`config.mk`:
```
export PLATFORM = ihp-sg13g2
export DESIGN_NAME = prio_queue
export DESIGN_NICKNAME = d
export VERILOG_FILES = /design/src/rtl/prio_queue.sv
export SDC_FILE = /design/constraint.sdc
export NUM_CORES = 2
export LEC_CHECK = 0
export BUFFER_PORTS_ARGS = -buffer_cell sg13g2_buf_2
export CORE_ASPECT_RATIO = 2
export CORE_MARGIN = 20
export CORE_UTILIZATION = 28
export DETAILED_ROUTE_END_ITERATION = 12
export PLACE_DENSITY = 0.45
export SLEW_MARGIN = 20
export SYNTH_ARGS = -nofsm -noshare
export SYNTH_HDL_FRONTEND = slang
export SYNTH_SLANG_ARGS = --single-unit
```
`constraint.sdc`:
```
create_clock -name CLK -period 3.7 [get_ports CLK]
set_input_delay 0.555 -clock CLK [delete_from_list [all_inputs] [get_ports CLK]]
set_output_delay 0.555 -clock CLK [all_outputs]
set_load 0.02 [all_outputs]
```
`src/rtl/prio_queue.sv`:
```
// Min-priority queue built as a sorted register array: slot 0 always holds the minimum.
// Each edge can remove the head and/or insert one key at its sorted position.
module prio_queue #(
    parameter int DWIDTH = 16,
    parameter int HDEPTH = 5
) (
    input  logic              CLK,
    input  logic              rst_n,
    input  logic              enq,
    input  logic              deq,
    input  logic [DWIDTH-1:0] inp_data,
    output logic [DWIDTH-1:0] out_data,
    output logic [HDEPTH-1:0] count
);
    localparam int CAP = 2**HDEPTH - 1;

    logic [DWIDTH-1:0] slot_q [CAP];
    logic [DWIDTH-1:0] slot_d [CAP];
    logic [DWIDTH-1:0] base   [CAP];
    logic [HDEPTH-1:0] count_q;
    logic [HDEPTH-1:0] count_d;
    logic [HDEPTH-1:0] base_cnt;
    logic [CAP-1:0]    gt;
    logic              full;
    logic              do_deq;
    logic              do_ins;

    assign full   = (count_q == HDEPTH'(CAP));
    assign do_deq = deq && (count_q != '0);
    // A full queue still accepts an insert when the head leaves in the same cycle.
    assign do_ins = enq && (!full || do_deq);

    assign base_cnt = count_q - HDEPTH'(do_deq);
    assign count_d  = count_q + HDEPTH'(do_ins) - HDEPTH'(do_deq);

    genvar gi;
    generate
        for (gi = 0; gi < CAP; gi++) begin : g_slot
            // Array after an optional dequeue; the vacated top slot becomes 0.
            if (gi == CAP - 1) begin : g_top
                assign base[gi] = do_deq ? '0 : slot_q[gi];
            end else begin : g_mid
                assign base[gi] = do_deq ? slot_q[gi+1] : slot_q[gi];
            end

            // Unused slots count as larger than any key so the insert lands at the tail.
            assign gt[gi] = (HDEPTH'(gi) >= base_cnt) || (base[gi] > inp_data);

            if (gi == 0) begin : g_head
                assign slot_d[gi] = (do_ins && gt[gi]) ? inp_data : base[gi];
            end else begin : g_body
                assign slot_d[gi] = !(do_ins && gt[gi]) ? base[gi] :
                                    (gt[gi-1] ? base[gi-1] : inp_data);
            end

            always_ff @(posedge CLK or negedge rst_n) begin
                if (!rst_n) begin
                    slot_q[gi] <= '0;
                end else begin
                    slot_q[gi] <= slot_d[gi];
                end
            end
        end
    endgenerate

    always_ff @(posedge CLK or negedge rst_n) begin
        if (!rst_n) begin
            count_q <= '0;
        end else begin
            count_q <= count_d;
        end
    end

    assign out_data = slot_q[0];
    assign count    = count_q;
endmodule

```
==> out/results.txt <==
Hold-fix buffers, CTS: 0
skew final: 0.0196 ns
share of layout cells above drive strength 1: 0.0663
Final setup viols: 0
worst-skew pair later-pin latency: 0.39 ns
Max Clk Rate: 290 MHz
WP buf/inv: 8
Cells after Synth: 6862
routability cong.: 0.545
area of the core: 353000 um^2
post-synth cell types: 35
Finished Layout Cells: 6983
clock sink count: 501
cell count after placement: 6892
worst path arrival time: 3.73 ns
drt drc: 0
width of the die: 462 um
commonest non-fill, non-tap cell in the layout: mux2_1
Seq cells post-synth: 501
commonest non-fill, non-tap cells in the layout: mux2_1 (1310), buf_1 (839), dfrbpq_1 (501)
antenna viol nets, final: 0
Rows: 222
Final Hold Fails: 0
setup_tns: 0 ns
Crit Path Class: flip-flop to flip-flop
DR vias: 57670
Diodes inserted: 0
Post-DP HPWL: 309000 um
CTS tree: done
Critical Path Start Type: flip-flop
number of global-route vias before repair: 51897
Yosys Warn Count: 1
I/O pin count: 41
first-pass GRT wire length: 501000 um
CTS Buf Count: 88
# Taps: 0
Port Buffers: 40
Avg Synthesized Cell Area: 14.5 um^2
pwr/cell area: 416 nW/um^2
CTS root buf: buf_16
max-slew violations: 0
maximum VDD drop: 8.95 mV
Syn Nets: 6882
Final min period: 3.45 ns
Iteration-0 DRC Markers: 5933
unrepaired setup endpoints after global routing: no
gr usage total: 0.113
Util after Layout: 0.285
crit end category: flip-flop
CP max FO: 8
area added between synthesis and finish: 1.27%
largest net degree at the start of global routing: 9
Die Y: 883 um
CP delay by family, top: buffers and inverters
slowest stage delay, CP: 0.35 ns
Clock Path Buffers: 4
Nets: 7003
FILL cells: 24191
type of the most critical hold path: flip-flop to flip-flop
Routed WL: 371000 um
Worst Tran Pin Value: 0.647 ns
MaxCap Viol Count: 0
DP Worst Slack: -0.0770 ns
initial antenna violation count: 4
WL/cell: 53.2 um
relative slew slack: 0.742
outcome: finished clean
Crit path required time: 3.97 ns
vias per cell: 8.26
setup ws final: 0.248 ns
H-tree depth: 4
period utilization: 0.933
grt total ovfl: 0
Synth Cell Area: 99500 um^2
slowest CP cell: or3_2
total die area: 408000 um^2
Pre-antenna DRT Iters: 5
CP Cell Sequence: or3_2 > o21ai_1 > buf_2 > buf_8 > buf_8 > buf_8 > buf_2 > buf_1 > nor2_1 > o21ai_1 > nand3_1 > nor3_1 > o21ai_1 > a221oi_1 > buf_1 > buf_2 > mux2_1 > mux2_1
Clk pin slew, worst setup/hold paths: 0.03 ns
Pleak: 16.2 uW
fraction of the yosys area taken by sequential cells: 0.247
max-fanout violation count: 0
initial core utilization: 0.282
[through the flow]
stage	area (um^2)	hold WS, ns	power (uW)
after floorplan	99500	0.276	30900
after global placement	96700	0.329	35900
after detailed placement	96700	0.327	36000
after CTS	101000	0.328	41600
after global routing	101000	0.332	44000
final	101000	0.339	42000
[metal layers]
layer,vias to the layer above,wire length [um],track usage
Metal5,-,563,0.000173
Metal1,24738,-,-
Metal2,28249,194000,0.316
Metal4,70,57700,0.0337
Metal3,4613,119000,0.127
[registers in the layout, summed over array words and instances, names as in the netlist]
name,flops
out_data,16
slot_q,480
count,5
[timing repair]
item	CTS	global route
endpoints found under the setup margin	0	114
endpoints found under the hold margin	0	0
setup buffers	0	1
resized for setup	0	2
[cell usage after synthesis (all sizes together)]
master,number,area share
a21o,95,0.012
a21oi,310,0.028
a221oi,162,0.024
a22oi,245,0.027
and2,142,0.013
and3,77,0.0098
and4,36,0.0053
buf,1156,0.13
dfrbpq,501,0.25
inv,202,0.011
mux2,1310,0.24
nand2,344,0.025
nand2b,167,0.015
nand3,233,0.021
nand3b,52,0.0066
nand4,125,0.014
nor2,348,0.025
nor2b,67,0.0061
nor3,219,0.020
nor4,158,0.018
o21ai,489,0.045
or2,64,0.0058
or3,23,0.0029
or4,41,0.0060
xnor2,241,0.035
xor2,55,0.0080
[layout make-up]
class | count | area (um^2) | share of cell area
timing repair buffer | 1187 | 10100 | 0.100
clock buffer | 90 | 4060 | 0.0403
multi-input combinational | 5003 | 61000 | 0.605
sequential | 501 | 24500 | 0.244
inverter | 202 | 1100 | 0.0109
[final timing paths]
check	startpoint	depth (start not counted)	end	slack (ns)
worst max-delay path	count[0]	18	slot_q[218]	0.25
min in group asynchronous	rst_n	2	slot_q[156]	0.75
worst max register to register	count[0]	18	slot_q[218]	0.25
worst min-delay path	slot_q[15]	2	slot_q[15]	0.34
max in group asynchronous	rst_n	5	slot_q[467]	2.05
worst min register to register	slot_q[15]	2	slot_q[15]	0.34
[where the power goes]
group          switching (uW)  internal [uW]
sequential               2690          11200
clock                    2070           3530
combinational           11900          10500
[kinds of logic after synthesis]
kind of cell	count (synthesis)	synth area share
and+or+nand+nor	2096	0.195
buffers and inverters	1358	0.141
muxes	1310	0.239
AOI/OAI and AO/OA	1301	0.136
DFF	501	0.247
xor gates and xnor gates	296	0.0432
[worst reg2reg max path, delay by kind of cell (launching register included)]
kind / cells / stage delay [ns]
AO/OA/AOI/OAI: 4 / 0.65
buffers and inverters: 8 / 1.14
flip-flops: 1 / 0.29
multiplexers: 2 / 0.33
AND/OR/NAND/NOR: 4 / 0.95
(Power assumes the default switching activity.)
